Note: the PDK is modified. The flow below ran on ASAP7 with modified .lib files, in which the cells' delays, pin capacitances and power were randomly rescaled. The results are therefore not those of the original ASAP7. The other PDK files (.lef, .gds, wire RC) are unchanged.

## src/rtl/param_reg_file.sv

```systemverilog
// rtl/param_reg_file.sv - parametrised register file with write bypass and per-register busy scoreboard
module param_reg_file #(
  parameter int DATA_W   = 32,
  parameter int ADDR_W   = 5,
  parameter bit ZERO_REG = 1'b1,
  parameter bit BYPASS   = 1'b1
) (
  input  logic              clk,
  input  logic              rst_n,
  input  logic              wr_en,
  input  logic [ADDR_W-1:0] wr_reg,
  input  logic [DATA_W-1:0] wr_data,
  input  logic [ADDR_W-1:0] rd_reg1,
  input  logic [ADDR_W-1:0] rd_reg2,
  output logic [DATA_W-1:0] rd_data1,
  output logic [DATA_W-1:0] rd_data2,
  input  logic              rsv_en,
  input  logic [ADDR_W-1:0] rsv_reg,
  output logic              busy1,
  output logic              busy2,
  output logic [ADDR_W:0]   busy_cnt
);

  localparam int DEPTH = 2**ADDR_W;
  localparam int CNT_W = ADDR_W + 1;

  logic [DATA_W-1:0] regFile [DEPTH];
  logic [DEPTH-1:0]  busyVec;
  logic [DEPTH-1:0]  busyNext;
  logic [CNT_W-1:0]  busyCount;
  logic              wrValid;
  logic              rsvValid;
  logic              cntInc;
  logic              cntDec;

  // Qualify write/reserve requests: index 0 is inert when it is the hard-wired zero register
  always_comb begin
    wrValid  = wr_en  && !(ZERO_REG && (wr_reg  == '0));
    rsvValid = rsv_en && !(ZERO_REG && (rsv_reg == '0));
  end

  // Next busy vector and population-count delta; a reserve on the written index wins
  // because a new producer has been issued for it
  always_comb begin
    busyNext = busyVec;
    if (wrValid) begin
      busyNext[wr_reg] = 1'b0;
    end
    if (rsvValid) begin
      busyNext[rsv_reg] = 1'b1;
    end
    cntDec = wrValid && busyVec[wr_reg] && !(rsvValid && (rsv_reg == wr_reg));
    cntInc = rsvValid && !busyVec[rsv_reg];
  end

  // Register storage: cleared asynchronously, written on the rising edge
  always_ff @(posedge clk or negedge rst_n) begin
    if (!rst_n) begin
      for (int i = 0; i < DEPTH; i++) begin
        regFile[i] <= '0;
      end
    end else if (wrValid) begin
      regFile[wr_reg] <= wr_data;
    end
  end

  // Busy scoreboard and its running count, kept in step on the same edge
  always_ff @(posedge clk or negedge rst_n) begin
    if (!rst_n) begin
      busyVec   <= '0;
      busyCount <= '0;
    end else begin
      busyVec   <= busyNext;
      busyCount <= busyCount + CNT_W'(cntInc) - CNT_W'(cntDec);
    end
  end

  assign busy_cnt = busyCount;

  // Read port 1: same-cycle write forwarding when enabled, zero register masked last
  always_comb begin
    rd_data1 = regFile[rd_reg1];
    busy1    = busyVec[rd_reg1];
    if (BYPASS && wrValid && (wr_reg == rd_reg1)) begin
      rd_data1 = wr_data;
      busy1    = 1'b0;
    end
    if (ZERO_REG && (rd_reg1 == '0)) begin
      rd_data1 = '0;
      busy1    = 1'b0;
    end
  end

  // Read port 2: same structure as port 1
  always_comb begin
    rd_data2 = regFile[rd_reg2];
    busy2    = busyVec[rd_reg2];
    if (BYPASS && wrValid && (wr_reg == rd_reg2)) begin
      rd_data2 = wr_data;
      busy2    = 1'b0;
    end
    if (ZERO_REG && (rd_reg2 == '0)) begin
      rd_data2 = '0;
      busy2    = 1'b0;
    end
  end

endmodule

```

## config.mk

```make
export PLATFORM = asap7
export DESIGN_NAME = param_reg_file
export DESIGN_NICKNAME = d
export VERILOG_FILES = /design/src/rtl/param_reg_file.sv
export SDC_FILE = /design/constraint.sdc
export NUM_CORES = 2
export LEC_CHECK = 0
export ABC_AREA = 1
export BC_NLDM_LIB_FILES = /design/modified/asap7sc7p5t_AO_RVT_FF_nldm_211120.lib /design/modified/asap7sc7p5t_INVBUF_RVT_FF_nldm_220122.lib /design/modified/asap7sc7p5t_OA_RVT_FF_nldm_211120.lib /design/modified/asap7sc7p5t_SIMPLE_RVT_FF_nldm_211120.lib /design/modified/asap7sc7p5t_SEQ_RVT_FF_nldm_220123.lib
export BUFFER_PORTS_ARGS = -buffer_cell BUFx2_ASAP7_75t_R
export CORE_MARGIN = 3
export CORE_UTILIZATION = 50
export CORNER = BC
export CTS_BUF_LIST = BUFx4_ASAP7_75t_R
export CTS_CLUSTER_DIAMETER = 30
export CTS_CLUSTER_SIZE = 12
export DETAILED_ROUTE_END_ITERATION = 6
export GPL_TIMING_DRIVEN = 0
export PLACE_DENSITY = 0.68
export SYNTH_ARGS = -nofsm -noshare
export SYNTH_HDL_FRONTEND = slang
export SYNTH_SLANG_ARGS = --single-unit
```

## constraint.sdc

```tcl
# times in ps, capacitances in fF
create_clock -name clk -period 860 [get_ports clk]
set_input_delay 172 -clock clk [delete_from_list [all_inputs] [get_ports clk]]
set_output_delay 172 -clock clk [all_outputs]
set_load 2 [all_outputs]
```

## asap7_excerpts/config.mk

```make
# Excerpt of asap7/config.mk
# A value set with ?= is a default, which the design's own settings replace.
export DONT_USE_CELLS          = *x1p*_ASAP7* *xp*_ASAP7*
export DONT_USE_CELLS          += SDF* ICG*
export PLACE_DENSITY ?= 0.60
export MIN_ROUTING_LAYER       ?= M2
export MIN_CLK_ROUTING_LAYER   ?= M4
export MAX_ROUTING_LAYER       ?= M7
```

## asap7_excerpts/tech.lef

```lef
# Excerpt of asap7/lef/asap7_tech_1x_201209.lef
LAYER M1
  TYPE ROUTING ;
  DIRECTION VERTICAL ;
  PITCH 0.036 ;
  WIDTH 0.018 ;
END M1
LAYER M2
  TYPE ROUTING ;
  DIRECTION HORIZONTAL ;
  WIDTH 0.018 ;
  PITCH 0.045 0.036 ;
END M2
LAYER M3
  TYPE ROUTING ;
  DIRECTION VERTICAL ;
  PITCH 0.036 ;
  WIDTH 0.018 ;
END M3
LAYER M4
  TYPE ROUTING ;
  DIRECTION HORIZONTAL ;
  PITCH 0.048 ;
  WIDTH 0.024 ;
END M4
LAYER M5
  TYPE ROUTING ;
  DIRECTION VERTICAL ;
  PITCH 0.048 ;
  WIDTH 0.024 ;
END M5
LAYER M6
  TYPE ROUTING ;
  DIRECTION HORIZONTAL ;
  PITCH 0.064 ;
  WIDTH 0.032 ;
END M6
LAYER M7
  TYPE ROUTING ;
  DIRECTION VERTICAL ;
  PITCH 0.064 ;
  WIDTH 0.032 ;
  TYPE ROUTING ;
  DIRECTION VERTICAL ;
END M7
# Excerpt of asap7/lef/asap7sc7p5t_28_R_1x_220121a.lef
SITE asap7sc7p5t
  CLASS CORE ;
  SIZE 0.054 BY 0.270 ;
END asap7sc7p5t
```

## asap7_excerpts/setRC.tcl

```tcl
# Excerpt of asap7/setRC.tcl
# kohm/um and fF/um, for estimates until the routed wires are extracted.
set_layer_rc -layer M2 -resistance 4.62311E-02 -capacitance 1.84542E-01
set_layer_rc -layer M3 -resistance 3.63251E-02 -capacitance 1.53955E-01
set_layer_rc -layer M4 -resistance 2.03083E-02 -capacitance 1.89434E-01
set_layer_rc -layer M5 -resistance 1.93005E-02 -capacitance 1.71593E-01
set_layer_rc -layer M6 -resistance 1.18619E-02 -capacitance 1.76146E-01
set_layer_rc -layer M7 -resistance 1.25311E-02 -capacitance 1.47030E-01
set_wire_rc -signal -resistance 3.23151E-02 -capacitance 1.73323E-01
set_wire_rc -clock -resistance 5.13971E-02 -capacitance 1.44549E-01
```

## asap7_excerpts/modified/cells.lib

```liberty
/* modified .lib (not the original values) */
/* Excerpt of the modified library that the flow read. It holds, for a selection of cell families,
   the type with the most total area after synthesis. Some cells of the worst setup path after
   synthesis are included. Some of that path's arcs have their delay table, with only the index
   points near the path's slews and loads. Where several tables fit an arc's edges, the slowest sets
   its delay; tables that set no delay on this path are left out. The other tables are samples, cut
   to their first index points. All files have the units and conditions of the first. Other cells,
   attributes and tables are omitted. */
/* /design/modified/asap7sc7p5t_AO_RVT_FF_nldm_211120.lib (modified) */
library (asap7sc7p5t_AO_RVT_FF_nldm_211120) {
  delay_model : table_lookup;
  capacitive_load_unit (1,ff);
  leakage_power_unit : "1pW";
  time_unit : "1ps";
  voltage_unit : "1V";
  input_threshold_pct_fall : 50;
  input_threshold_pct_rise : 50;
  nom_voltage : 0.77;
  output_threshold_pct_fall : 50;
  output_threshold_pct_rise : 50;
  slew_lower_threshold_pct_fall : 10;
  slew_lower_threshold_pct_rise : 10;
  slew_upper_threshold_pct_fall : 90;
  slew_upper_threshold_pct_rise : 90;
  lu_table_template (delay_template_7x7_x1) {
    variable_1 : input_net_transition;
    variable_2 : total_output_net_capacitance;
  }
  power_lut_template (power_template_7x7_x1) {
    variable_1 : input_transition_time;
    variable_2 : total_output_net_capacitance;
  }
  cell (AO21x1_ASAP7_75t_R) {
    area : 0.08748;
    leakage_power () {
      value : 44.2882;
    }
    pin (Y) {
      direction : output;
      function : "(A1 * A2) + (B)";
      max_capacitance : 46.08;
      internal_power () {
        related_pin : "B";
        when : "(!A1 * !A2)";
        rise_power (power_template_7x7_x1) {
          index_1 ("5, 10");
          index_2 ("0.72, 1.44, 2.88");
          values ( \
            "0.1283, 0.134336, 0.13957", \
            "0.122139, 0.127106, 0.132524" \
          );
        }
      }
    }
    pin (A1) {
      direction : input;
      capacitance : 0.533207;
      rise_capacitance : 0.533207;
      fall_capacitance : 0.525973;
    }
    pin (A2) {
      direction : input;
      capacitance : 0.545389;
      rise_capacitance : 0.545389;
      fall_capacitance : 0.545241;
    }
    pin (B) {
      direction : input;
      capacitance : 0.545638;
      rise_capacitance : 0.539063;
      fall_capacitance : 0.545638;
    }
  }
  cell (AOI21x1_ASAP7_75t_R) {
    area : 0.11664;
    pin (Y) {
      direction : output;
      function : "(!A1 * !B) + (!A2 * !B)";
      max_capacitance : 23.04;
      timing () {
        related_pin : "A1";
        timing_sense : negative_unate;
        timing_type : combinational;
        cell_rise (delay_template_7x7_x1) {
          index_1 ("10, 20");
          index_2 ("0.36, 0.72, 1.44");
          values ( \
            "7.39193, 8.62454, 10.7737", \
            "8.76834, 10.1876, 12.7216" \
          );
        }
      }
    }
    pin (A1) {
      direction : input;
      capacitance : 1.06622;
      rise_capacitance : 1.05202;
      fall_capacitance : 1.06622;
    }
    pin (A2) {
      direction : input;
      capacitance : 0.937202;
      rise_capacitance : 0.936402;
      fall_capacitance : 0.937202;
    }
    pin (B) {
      direction : input;
      capacitance : 1.06779;
      rise_capacitance : 1.06779;
      fall_capacitance : 1.06565;
    }
  }
}
/* /design/modified/asap7sc7p5t_INVBUF_RVT_FF_nldm_220122.lib (modified) */
library (asap7sc7p5t_INVBUF_RVT_FF_nldm_211120) {
  lu_table_template (delay_template_7x7_x1) {
    variable_1 : input_net_transition;
    variable_2 : total_output_net_capacitance;
  }
  cell (BUFx2_ASAP7_75t_R) {
    area : 0.0729;
    leakage_power () {
      value : 86.1088;
    }
    pin (Y) {
      direction : output;
      function : "A";
      max_capacitance : 92.16;
    }
    pin (A) {
      direction : input;
      capacitance : 0.617435;
      rise_capacitance : 0.617435;
      fall_capacitance : 0.617075;
    }
  }
  cell (BUFx3_ASAP7_75t_R) {
    area : 0.08748;
    pin (Y) {
      direction : output;
      function : "A";
      max_capacitance : 92.16;
      timing () {
        related_pin : "A";
        timing_sense : positive_unate;
        timing_type : combinational;
        cell_rise (delay_template_7x7_x1) {
          index_1 ("10, 20, 40, 80");
          index_2 ("2.88, 5.76");
          values ( \
            "17.2898, 20.6673", \
            "20.4691, 23.8614", \
            "24.7203, 28.1508", \
            "30.2537, 33.7766" \
          );
        }
      }
    }
    pin (A) {
      direction : input;
      capacitance : 0.742059;
      rise_capacitance : 0.741902;
      fall_capacitance : 0.742059;
    }
  }
  cell (INVx1_ASAP7_75t_R) {
    area : 0.04374;
    leakage_power () {
      value : 24.7883;
    }
    pin (Y) {
      direction : output;
      function : "!A";
      max_capacitance : 46.08;
    }
    pin (A) {
      direction : input;
      capacitance : 0.567484;
      rise_capacitance : 0.567453;
      fall_capacitance : 0.567484;
    }
  }
  cell (INVx2_ASAP7_75t_R) {
    area : 0.05832;
    pin (Y) {
      direction : output;
      function : "!A";
      max_capacitance : 92.16;
      timing () {
        related_pin : "A";
        timing_sense : negative_unate;
        timing_type : combinational;
        cell_rise (delay_template_7x7_x1) {
          index_1 ("5, 10, 20, 40");
          index_2 ("2.88, 5.76, 11.52");
          values ( \
            "10.1843, 15.9484, 27.2384", \
            "12.7086, 18.3723, 29.7462", \
            "16.7817, 23.6, 34.9687", \
            "22.2771, 31.5285, 45.2117" \
          );
        }
      }
    }
    pin (A) {
      direction : input;
      capacitance : 1.09597;
      rise_capacitance : 1.09518;
      fall_capacitance : 1.09597;
    }
  }
}
/* /design/modified/asap7sc7p5t_OA_RVT_FF_nldm_211120.lib (modified) */
library (asap7sc7p5t_OA_RVT_FF_nldm_211120) {
  lu_table_template (delay_template_7x7_x1) {
    variable_1 : input_net_transition;
    variable_2 : total_output_net_capacitance;
  }
  cell (OA21x2_ASAP7_75t_R) {
    area : 0.10206;
    leakage_power () {
      value : 87.6108;
    }
    pin (Y) {
      direction : output;
      function : "(A1 * B) + (A2 * B)";
      max_capacitance : 92.16;
    }
    pin (A1) {
      direction : input;
      capacitance : 0.568888;
      rise_capacitance : 0.56131;
      fall_capacitance : 0.568888;
    }
    pin (A2) {
      direction : input;
      capacitance : 0.596611;
      rise_capacitance : 0.596611;
      fall_capacitance : 0.596547;
    }
    pin (B) {
      direction : input;
      capacitance : 0.585415;
      rise_capacitance : 0.585415;
      fall_capacitance : 0.578912;
    }
  }
  cell (OAI21x1_ASAP7_75t_R) {
    area : 0.11664;
    pin (Y) {
      direction : output;
      function : "(!A1 * !A2) + (!B)";
      max_capacitance : 46.08;
      timing () {
        related_pin : "B";
        timing_sense : negative_unate;
        timing_type : combinational;
        when : "(!A1 * A2)";
        cell_fall (delay_template_7x7_x1) {
          index_1 ("10, 20, 40");
          index_2 ("0.72, 1.44, 2.88");
          values ( \
            "13.233, 15.9243, 20.9061", \
            "16.4389, 19.9561, 25.8968", \
            "20.5788, 25.1707, 32.9071" \
          );
        }
      }
    }
    pin (A1) {
      direction : input;
      capacitance : 1.14007;
      rise_capacitance : 1.14007;
      fall_capacitance : 1.12693;
    }
    pin (A2) {
      direction : input;
      capacitance : 0.992606;
      rise_capacitance : 0.991401;
      fall_capacitance : 0.992606;
    }
    pin (B) {
      direction : input;
      capacitance : 1.26858;
      rise_capacitance : 1.26801;
      fall_capacitance : 1.26858;
    }
  }
}
/* /design/modified/asap7sc7p5t_SIMPLE_RVT_FF_nldm_211120.lib (modified) */
library (asap7sc7p5t_SIMPLE_RVT_FF_nldm_250407) {
  lu_table_template (delay_template_7x7) {
    variable_1 : input_net_transition;
    variable_2 : total_output_net_capacitance;
  }
  power_lut_template (power_template_7x7) {
    variable_1 : input_transition_time;
    variable_2 : total_output_net_capacitance;
  }
  cell (AND2x2_ASAP7_75t_R) {
    area : 0.08748;
    cell_leakage_power : 63.9726;
    leakage_power () {
      value : 63.9726;
    }
    pin (Y) {
      direction : output;
      function : "(A * B)";
      max_capacitance : 92.16;
      timing () {
        related_pin : "A";
        timing_sense : positive_unate;
        timing_type : combinational;
        cell_rise (delay_template_7x7) {
          index_1 ("5, 10");
          index_2 ("1.44, 2.88");
          values ( \
            "23.1625, 27.1286", \
            "24.7085, 28.6708" \
          );
        }
      }
    }
    pin (A) {
      direction : input;
      capacitance : 0.62208;
      rise_capacitance : 0.62208;
      fall_capacitance : 0.60966;
    }
    pin (B) {
      direction : input;
      capacitance : 0.634712;
      rise_capacitance : 0.633753;
      fall_capacitance : 0.634712;
    }
  }
  cell (FAx1_ASAP7_75t_R) {
    area : 0.20412;
    cell_leakage_power : 116.344;
    leakage_power () {
      value : 116.344;
    }
    pin (CON) {
      direction : output;
      function : "(!A * !B) + (!A * !CI) + (!B * !CI)";
      max_capacitance : 46.08;
      timing () {
        related_pin : "A";
        timing_sense : negative_unate;
        timing_type : combinational;
        cell_rise (delay_template_7x7) {
          index_1 ("5, 10");
          index_2 ("0.72, 1.44, 2.88");
          values ( \
            "20.3668, 25.8477, 36.6889", \
            "22.3306, 27.8299, 38.7033" \
          );
        }
      }
    }
    pin (SN) {
      direction : output;
      function : "(A * B * !CI) + (A * !B * CI) + (!A * B * CI) + (!A * !B * !CI)";
      max_capacitance : 46.08;
    }
    pin (A) {
      direction : input;
      capacitance : 1.71636;
      rise_capacitance : 1.71636;
      fall_capacitance : 1.71478;
    }
    pin (B) {
      direction : input;
      capacitance : 1.88326;
      rise_capacitance : 1.88052;
      fall_capacitance : 1.88326;
    }
    pin (CI) {
      direction : input;
      capacitance : 1.38708;
      rise_capacitance : 1.38519;
      fall_capacitance : 1.38708;
    }
  }
  cell (NAND2x1_ASAP7_75t_R) {
    area : 0.08748;
    cell_leakage_power : 43.8137;
    leakage_power () {
      value : 43.8137;
    }
    pin (Y) {
      direction : output;
      function : "(!A) + (!B)";
      max_capacitance : 46.08;
      timing () {
        related_pin : "A";
        timing_sense : negative_unate;
        timing_type : combinational;
        cell_rise (delay_template_7x7) {
          index_1 ("5, 10");
          index_2 ("0.72, 1.44, 2.88");
          values ( \
            "8.99573, 11.3184, 15.8332", \
            "10.897, 13.2335, 17.7791" \
          );
        }
      }
    }
    pin (A) {
      direction : input;
      capacitance : 0.981872;
      rise_capacitance : 0.981872;
      fall_capacitance : 0.951232;
    }
    pin (B) {
      direction : input;
      capacitance : 0.9833;
      rise_capacitance : 0.981835;
      fall_capacitance : 0.9833;
    }
  }
  cell (NOR2x1_ASAP7_75t_R) {
    area : 0.08748;
    cell_leakage_power : 39.4507;
    leakage_power () {
      value : 39.4507;
    }
    pin (Y) {
      direction : output;
      function : "(!A * !B)";
      max_capacitance : 46.08;
      timing () {
        related_pin : "A";
        timing_sense : negative_unate;
        timing_type : combinational;
        cell_rise (delay_template_7x7) {
          index_1 ("5, 10, 20");
          index_2 ("0.72, 1.44, 2.88");
          values ( \
            "6.31528, 8.07355, 11.5125", \
            "7.44964, 9.26403, 12.7202", \
            "8.91106, 11.0743, 14.9147" \
          );
        }
      }
      internal_power () {
        related_pin : "B";
        rise_power (power_template_7x7) {
          index_1 ("5, 10, 20");
          index_2 ("0.72, 1.44, 2.88");
          values ( \
            "0.710988, 0.727419, 0.740634", \
            "0.69272, 0.706346, 0.724303", \
            "0.689492, 0.696405, 0.707857" \
          );
        }
      }
    }
    pin (A) {
      direction : input;
      capacitance : 1.13302;
      rise_capacitance : 1.09486;
      fall_capacitance : 1.13302;
    }
    pin (B) {
      direction : input;
      capacitance : 1.14836;
      rise_capacitance : 1.14836;
      fall_capacitance : 1.14632;
    }
  }
  cell (OR4x1_ASAP7_75t_R) {
    area : 0.10206;
    cell_leakage_power : 71.0217;
    leakage_power () {
      value : 71.0217;
    }
    pin (Y) {
      direction : output;
      function : "(A) + (B) + (C) + (D)";
      max_capacitance : 46.08;
      timing () {
        related_pin : "A";
        timing_sense : positive_unate;
        timing_type : combinational;
        cell_fall (delay_template_7x7) {
          index_1 ("10, 20");
          index_2 ("0.72, 1.44");
          values ( \
            "21.8391, 24.6028", \
            "24.4356, 27.1859" \
          );
        }
      }
    }
    pin (A) {
      direction : input;
      capacitance : 0.538683;
      rise_capacitance : 0.538683;
      fall_capacitance : 0.537412;
    }
    pin (B) {
      direction : input;
      capacitance : 0.503189;
      rise_capacitance : 0.493758;
      fall_capacitance : 0.503189;
    }
    pin (C) {
      direction : input;
      capacitance : 0.502114;
      rise_capacitance : 0.491726;
      fall_capacitance : 0.502114;
    }
    pin (D) {
      direction : input;
      capacitance : 0.516963;
      rise_capacitance : 0.505669;
      fall_capacitance : 0.516963;
    }
  }
  cell (TIEHIx1_ASAP7_75t_R) {
    area : 0.04374;
    cell_leakage_power : 0.804307;
    leakage_power () {
      value : 0.804307;
    }
    pin (H) {
      direction : output;
      function : "1";
    }
  }
  cell (XOR2x2_ASAP7_75t_R) {
    area : 0.16038;
    cell_leakage_power : 108.827;
    leakage_power () {
      value : 108.827;
    }
    pin (Y) {
      direction : output;
      function : "(A * !B) + (!A * B)";
      max_capacitance : 92.16;
      timing () {
        related_pin : "A";
        timing_sense : non_unate;
        timing_type : combinational;
        cell_rise (delay_template_7x7) {
          index_1 ("5, 10");
          index_2 ("1.44, 2.88");
          values ( \
            "36.6146, 40.7124", \
            "38.9404, 43.0448" \
          );
        }
      }
    }
    pin (A) {
      direction : input;
      capacitance : 0.896243;
      rise_capacitance : 0.826847;
      fall_capacitance : 0.896243;
    }
    pin (B) {
      direction : input;
      capacitance : 0.973566;
      rise_capacitance : 0.973566;
      fall_capacitance : 0.96768;
    }
  }
}
/* /design/modified/asap7sc7p5t_SEQ_RVT_FF_nldm_220123.lib (modified) */
library (asap7sc7p5t_SEQ_RVT_FF_nldm_220123) {
  lu_table_template (delay_template_7x7) {
    variable_1 : input_net_transition;
    variable_2 : total_output_net_capacitance;
  }
  power_lut_template (passive_power_template_7x1) {
    variable_1 : input_transition_time;
  }
  cell (DFFASRHQNx1_ASAP7_75t_R) {
    area : 0.37908;
    leakage_power () {
      value : 120.123;
    }
    pin (QN) {
      direction : output;
      function : "IQN";
      max_capacitance : 46.08;
      timing () {
        related_pin : "CLK";
        timing_sense : non_unate;
        timing_type : rising_edge;
        cell_rise (delay_template_7x7) {
          index_1 ("5, 10");
          index_2 ("0.72, 1.44, 2.88");
          values ( \
            "56.1547, 61.5232, 70.3842", \
            "58.4577, 63.8415, 72.7068" \
          );
        }
      }
    }
    pin (CLK) {
      direction : input;
      capacitance : 0.477994;
      rise_capacitance : 0.477994;
      fall_capacitance : 0.47781;
      internal_power () {
        when : "(!D * !RESETN * !SETN * !QN)";
        rise_power (passive_power_template_7x1) {
          index_1 ("5, 10");
          values ( \
            "0.438195, 0.431855" \
          );
        }
      }
    }
    pin (D) {
      direction : input;
      capacitance : 0.592258;
      rise_capacitance : 0.592258;
      fall_capacitance : 0.589485;
    }
    pin (RESETN) {
      direction : input;
      capacitance : 0.762764;
      rise_capacitance : 0.762764;
      fall_capacitance : 0.760288;
    }
    pin (SETN) {
      direction : input;
      capacitance : 1.10624;
      rise_capacitance : 1.104;
      fall_capacitance : 1.10624;
    }
    ff (IQN,IQNN) {
      clear : "!SETN";
      clocked_on : "CLK";
      next_state : "!D";
      preset : "!RESETN";
    }
  }
}
```

The following results are with the modified .lib, not the original.
# Yosys cells after proc, flatten, opt, wreduce, memory -nomap -nowiden

Cells that the tools add are included.

Bits in registers: 1062
Input port bits: 56
Output and inout bits: 72
Logic and storage cells: 105

$add $sub $neg: 2
$lt $le $gt $ge: 10
Eq/ne operators: 3
Muxes and demuxes: 31
Bitwise operators: 6
Reduce and logical (&&, ||, !) cells: 19

Operator list:

| operator                                                                            | number |
|---|---|
| 1024-bit bitwise mux                                                                | 1 |
| 32-bit two-way mux                                                                  | 11 |
| 32-bit binary-select mux with 5-bit select                                          | 2 |
| 32-bit demux with 5-bit select                                                      | 1 |
| 32-bit AND                                                                          | 1 |
| 32-bit NOT                                                                          | 1 |
| 32-bit bitwise OR                                                                   | 1 |
| 5-bit by 6-bit < comparator with 1-bit output, second input constant                | 4 |
| 1-bit binary-select mux with 5-bit select                                           | 4 |
| 5-bit logical NOT                                                                   | 4 |
| 6-bit greater-or-equal comparator, second input constant                            | 3 |
| 5-bit NOT with 6-bit output                                                         | 3 |
| 5-bit equality test                                                                 | 3 |
| 1-bit logical AND                                                                   | 11 |
| 1-bit demux with 5-bit select                                                       | 2 |
| 5-bit by 1-bit greater-or-equal comparator with 1-bit output, second input constant | 2 |
| 1-bit two-way mux                                                                   | 10 |
| 6-bit by 1-bit adder with 6-bit output                                              | 1 |
| 6-bit by 1-bit < comparator with 1-bit output, second input constant                | 1 |
| 6-bit by 1-bit subtractor with 6-bit output                                         | 1 |
| 1-bit logical NOT                                                                   | 4 |

# Longest topological paths before layout

Word-level depth: 9
Depth in mapped cells: 18

# Worst setup path after synthesis

Ideal clock, no wire load.

Kind: input port to output port
Start point: input port rd_reg2[1]
End point: output port rd_data2[25]
Arrival: 383.4 ps
Required time: 688.0 ps
Path slack: 304.6 ps
Cell stages on the path: 11
Buffers on the path: 4
Path through: BUFx3 -> INVx2 -> BUFx3 -> BUFx3 -> BUFx2 -> AO21x1 -> AOI21x1 -> OR4x1 -> AOI21x1 -> OAI21x1 -> AO31x2

Word-level cells in the longest chain between the ends: 6

Ends and longest elaborated chain:

| item                                                   | RTL line | text |
|---|---|---|
| start, declared                                        | 14       | `input logic [ADDR_W-1:0] rd_reg2,` |
| 5-bit NOT with 6-bit output (implied by the code)      | 96       | `rd_data2 = regFile[rd_reg2];` |
| 32-bit binary-select mux with 5-bit select             | 96       |  |
| 32-bit two-way mux (implied by the code) (2 in series) | 96       |  |
| 32-bit two-way mux                                     | 98       | `if (BYPASS && wrValid && (wr_reg == rd_reg2)) begin` |
| 32-bit two-way mux (*)                                 | 102      | `if (ZERO_REG && (rd_reg2 == '0)) begin` |
| end, declared                                          | 16       | `output logic [DATA_W-1:0] rd_data2,` |

Every way passes the cells marked *; elsewhere a longest branch is shown, timed or not. The select of a mux whose other input is x is not followed.

# Final worst setup path

Start point: input port rd_reg2[2]
End point: output port rd_data2[17]

The elaborated chain is that of the path after synthesis.

# The excerpt's cells in the synthesized netlist

Cells by type:

| cell             | number | area (sq um) |
|---|---|---|
| DFFASRHQNx1      | 1029   | 390.073 |
| AO21x1           | 1858   | 162.538 |
| NOR2x1           | 1244   | 108.825 |
| AOI21x1          | 403    | 47.006 |
| BUFx2            | 616    | 44.906 |
| INVx1            | 603    | 26.375 |
| NAND2x1          | 172    | 15.047 |
| OA21x2           | 126    | 12.860 |
| OR4x1            | 97     | 9.900 |
| AND2x2           | 111    | 9.710 |
| BUFx3            | 100    | 8.748 |
| OAI21x1          | 23     | 2.683 |
| XOR2x2           | 11     | 1.764 |
| INVx2            | 11     | 0.642 |
| FAx1             | 1      | 0.204 |
| TIEHIx1          | 1      | 0.044 |
| other types (27) | 727    | 116.305 |
| total            | 7133   | 957.629 |

# Worst setup path after synthesis, arc by arc

Ideal clock, no wire load.

Kind: input port to output port
Input arrival: 172.0 ps

Arcs:

| cell    | arc     | edge in and out | slew at the input (ps) | output load (fF) | arc delay (ps) | output arrival (ps) |
|---|---|---|---|---|---|---|
| BUFx3   | A to Y  | fall to fall    | 0.0                    | 7.30             | 18.9           | 190.9 |
| INVx2   | A to Y  | fall to rise    | 17.8                   | 5.60             | 22.1           | 213.0 |
| BUFx3   | A to Y  | rise to rise    | 29.9                   | 5.75             | 26.0           | 239.0 |
| BUFx3   | A to Y  | rise to rise    | 17.7                   | 5.55             | 22.9           | 261.9 |
| BUFx2   | A to Y  | rise to rise    | 16.9                   | 5.92             | 26.7           | 288.6 |
| AO21x1  | B to Y  | rise to rise    | 24.1                   | 1.07             | 16.7           | 305.3 |
| AOI21x1 | B to Y  | rise to fall    | 11.0                   | 0.54             | 6.6            | 311.9 |
| OR4x1   | A to Y  | fall to fall    | 14.4                   | 1.07             | 24.3           | 336.2 |
| AOI21x1 | A1 to Y | fall to rise    | 11.3                   | 1.27             | 10.5           | 346.7 |
| OAI21x1 | B to Y  | rise to fall    | 20.7                   | 1.06             | 18.3           | 365.0 |
| AO31x2  | A1 to Y | fall to fall    | 21.8                   | 2.00             | 18.4           | 383.4 |

Arrival: 383.4 ps
Required time: 688.0 ps
Path slack: 304.6 ps

The following results are with the modified .lib, not the original.
==> flow_metrics.tcl <==
set metrics [dict create \
    dieArea_um2 2480 \
    detail_route.vias_per_cell 10.5 \
    cp.arrival_ps 580 \
    synth_largest_area_cell "DFFASRHQNx1" \
    clk_latency_ps 128 \
    holdCritPathClass "in -> async" \
    p_leak_nw 323 \
    numCtsBuffers 95 \
    yosys_register_bits 1029 \
    synth.most_common_cell "AO21x1" \
    timing.fmax_ghz 1.33 \
    ir_drop_mv 3.47 \
    max_cap_viol_count 0 \
    gpl.final_weighted_congestion 0.813 \
    post-route-worst-setup-slack_ps 108 \
    detailroute.wirelength.m3_um 19100 \
    grt_pass1_vias 71200 \
    post-cts-setup-buffer-count 0 \
    fin_nets 8442 \
    vias 92100 \
    finalMaxSlewViolations 31 \
    area_growth_pct 8.28 \
    num_io_pins 128 \
    cts_num_sinks 1029 \
    synth.cell_area_um2 958 \
    finalHoldViolations 0 \
    height_of_the_chip_um 49.8 \
    synthesis.instances 7133 \
    die_width_um 49.8 \
    final_core_utilization_pct 54.6 \
    sequential_area_share_after_synthesis_pct 40.7 \
    drive_above_1_share_pct 15.7 \
    m4RoutedLength_um 12600 \
    core_um2 1900 \
    finClkSkew_ps 12.1 \
    total_power_mw 6.46 \
    grt_pass1_wl_um 61600 \
    drcViolationCount 0 \
    clock_tree.htree_level_count 3 \
    dpl.hpwl_um 35000 \
    yosys_warnings 1 \
    n_antenna_cell 0 \
    drtAntennaViolNets 0 \
    finalWirelength_um 49100 \
    start_util_pct 50.4 \
    critPathKind "in -> out" \
    ctsLongestPathBuffers 3 \
    period_needed_ps 752 \
    overflow 0 \
    post-route-period-util_pct 87.4 \
    data_required_critical_path_ps 688 \
    yosys.area.top_type_share_pct 40.7 \
    synth.area.top_cells "DFFASRHQNx1 41%, AO21x1 17%, NOR2x1 11%" \
    nFillCells 10400 \
    cts_tree "done" \
    drt_iter0_drc 3629 \
    drt_pass1_iterations 7 \
    place_ws_ps 147 \
    grt_max_degree 96 \
    tightest_slew_ps 335 \
    post_cts_sizing_count 0 \
    root_buffer "BUFx4" \
    rsz0062_at_grt "no" \
    asyncSetResetFlopFracSynth_pct 100 \
    cts_hold_buf 0 \
    power_density_nw_per_um2 6230 \
    avgRoutedWirePerCell_um 5.59 \
    synth_common_cells "1858 x AO21x1, 1244 x NOR2x1, 1029 x DFFASRHQNx1, 616 x BUFx2, 603 x INVx1" \
    syn-mean-instance-area_um2 0.134 \
    run_status "finished, violations left" \
    failed_checks "max-slew violations" \
    slew_headroom_pct -4.54 \
    timing.critical_path.to_type "primary output" \
    groute.usage.overall_pct 22.4 \
    placement.io_buffers 115 \
    startpoint_type "input pin" \
    clk_pin_slew_ps 21 \
    num_rows 161 \
    final-setup-viol-count 0 \
    synth.lib_cells_used.distinct 43 \
    detail_route.wirelength.m2_um 11400 \
    path_max_fanout 10 \
    postSynth.topFlopCell "DFFASRHQNx1" \
]
-- worst paths after layout --
check	startpoint	end	slack (ps)	depth (start not counted)
setup / recovery	rd_reg2[2]	rd_data2[17]	108	10
hold / removal	rst_n	regFile[766]$_DFFE_PN0P_	44	1
setup reg to reg	busyVec[13]$_DFF_PN0_	busy_cnt[4]$_DFF_PN0_	450	16
hold reg to reg	regFile[109]$_DFFE_PN0P_	regFile[109]$_DFFE_PN0P_	69	2
max in group asynchronous	rst_n	regFile[354]$_DFFE_PN0P_	364	6
min in group clk	wr_data[0]	regFile[32]$_DFFE_PN0P_	67	2
-- cells in the final DEF, fill, tap and decap left out, types with 3 or more instances in the layout --
master       Yosys  routed
AND2x2         111     111
AND3x1           8       8
AND4x1          11      11
AO21x1        1858    1858
AO221x1        124     124
AO22x1          34      34
AO22x2           3       3
AO31x2           8       8
AO32x1          58      58
AOI211x1        17      17
AOI21x1        403     403
AOI221x1       229     229
AOI22x1         71      71
BUFx16f          0      12
BUFx2          616     730
BUFx3          100     100
BUFx4            0      98
BUFx6f          16      16
DFFASRHQNx1   1029    1029
INVx1          603     603
INVx2           11      13
INVx3            4       6
NAND2x1        172     172
NAND2x2          4       4
NAND3x1          5       5
NOR2x1        1244    1244
NOR2x2           5       5
NOR3x1          32      32
OA211x2          9       9
OA21x2         126     126
OA22x2          44      44
OAI21x1         23      23
OAI22x1          7       7
OR2x2            6       6
OR3x1           17      17
OR4x1           97      97
TIEHIx1          1    1029
XNOR2x2          7       7
XOR2x2          11      11
-- per-stage QoR --
| step | TNS (ps) | hold WS [ps] | instances | area, µm² |
|---|---|---|---|---|
| 2_1_floorplan | 0 | 66.4 | 8161 | 1000 |
| 5_1_grt | 0 | 38.8 | 8793 | 1040 |
| 3_3_place_gp | -765712 | 68.3 | 8679 | 1020 |
| 3_5_place_dp | 0 | 68.0 | 8691 | 1030 |
| 4_1_cts | 0 | 40.1 | 8793 | 1040 |
| 6_report | 0 | 44.3 | 8793 | 1040 |
-- registers in the layout, summed over array words and instances, names as in the netlist --
register,count
busy_cnt,6
busyVec,31
regFile,992
-- critical path: stages --
cell and delay [ps]:
BUFx2 21, INVx1 64, BUFx2 59, BUFx2 62, BUFx2 68, NAND2x1 24, AO21x1 24, NAND2x1 14
AO31x2 27, BUFx2 24
-- power by group --
group | leakage [nW] | internal (mW) | switching, mW
Combinational | 237 | 1.06 | 1.10
Sequential | 78.4 | 2.95 | 0.512
Clock | 7.51 | 0.240 | 0.601
-- layer usage --
metal  track usage, %  vias to the layer above  share of wire, %
M5               13.4                      689                10
M2               41.1                    47900                23
M6              0.551                       89               1.6
M4               20.7                     3548                26
M1                  -                    25800                 -
M3               37.2                    14000                39
M7              0.436                        -              0.37
-- logic make-up (layout without fill, tap and decap cells) --
family | after synthesis | count (layout) | share of synthesized area, %
XOR/XNOR | 19 | 19 | 0.320
buffers and inverters | 1356 | 1585 | 8.80
flip-flops | 1029 | 1029 | 40.7
adder cells (fa/ha/maj) | 1 | 1 | 0.0213
AO/OA/AOI/OAI | 3014 | 3014 | 34.0
other | 1 | 1029 | 0.00457
AND/OR/NAND/NOR | 1713 | 1713 | 16.2
-- layout make-up --
class	count	area (µm²)	area share (%)
buffer	736	56.7	5.47
clock buffer	98	10.0	0.965
clock inverter	4	0.262	0.0253
inverter	620	27.5	2.65
multi-input combinational	4747	483	46.6
sequential	1029	390	37.6
tap	403	11.8	1.13
tie	1029	45.0	4.34
timing repair buffer	127	12.3	1.19
Power figures use the tool's default switching activity.
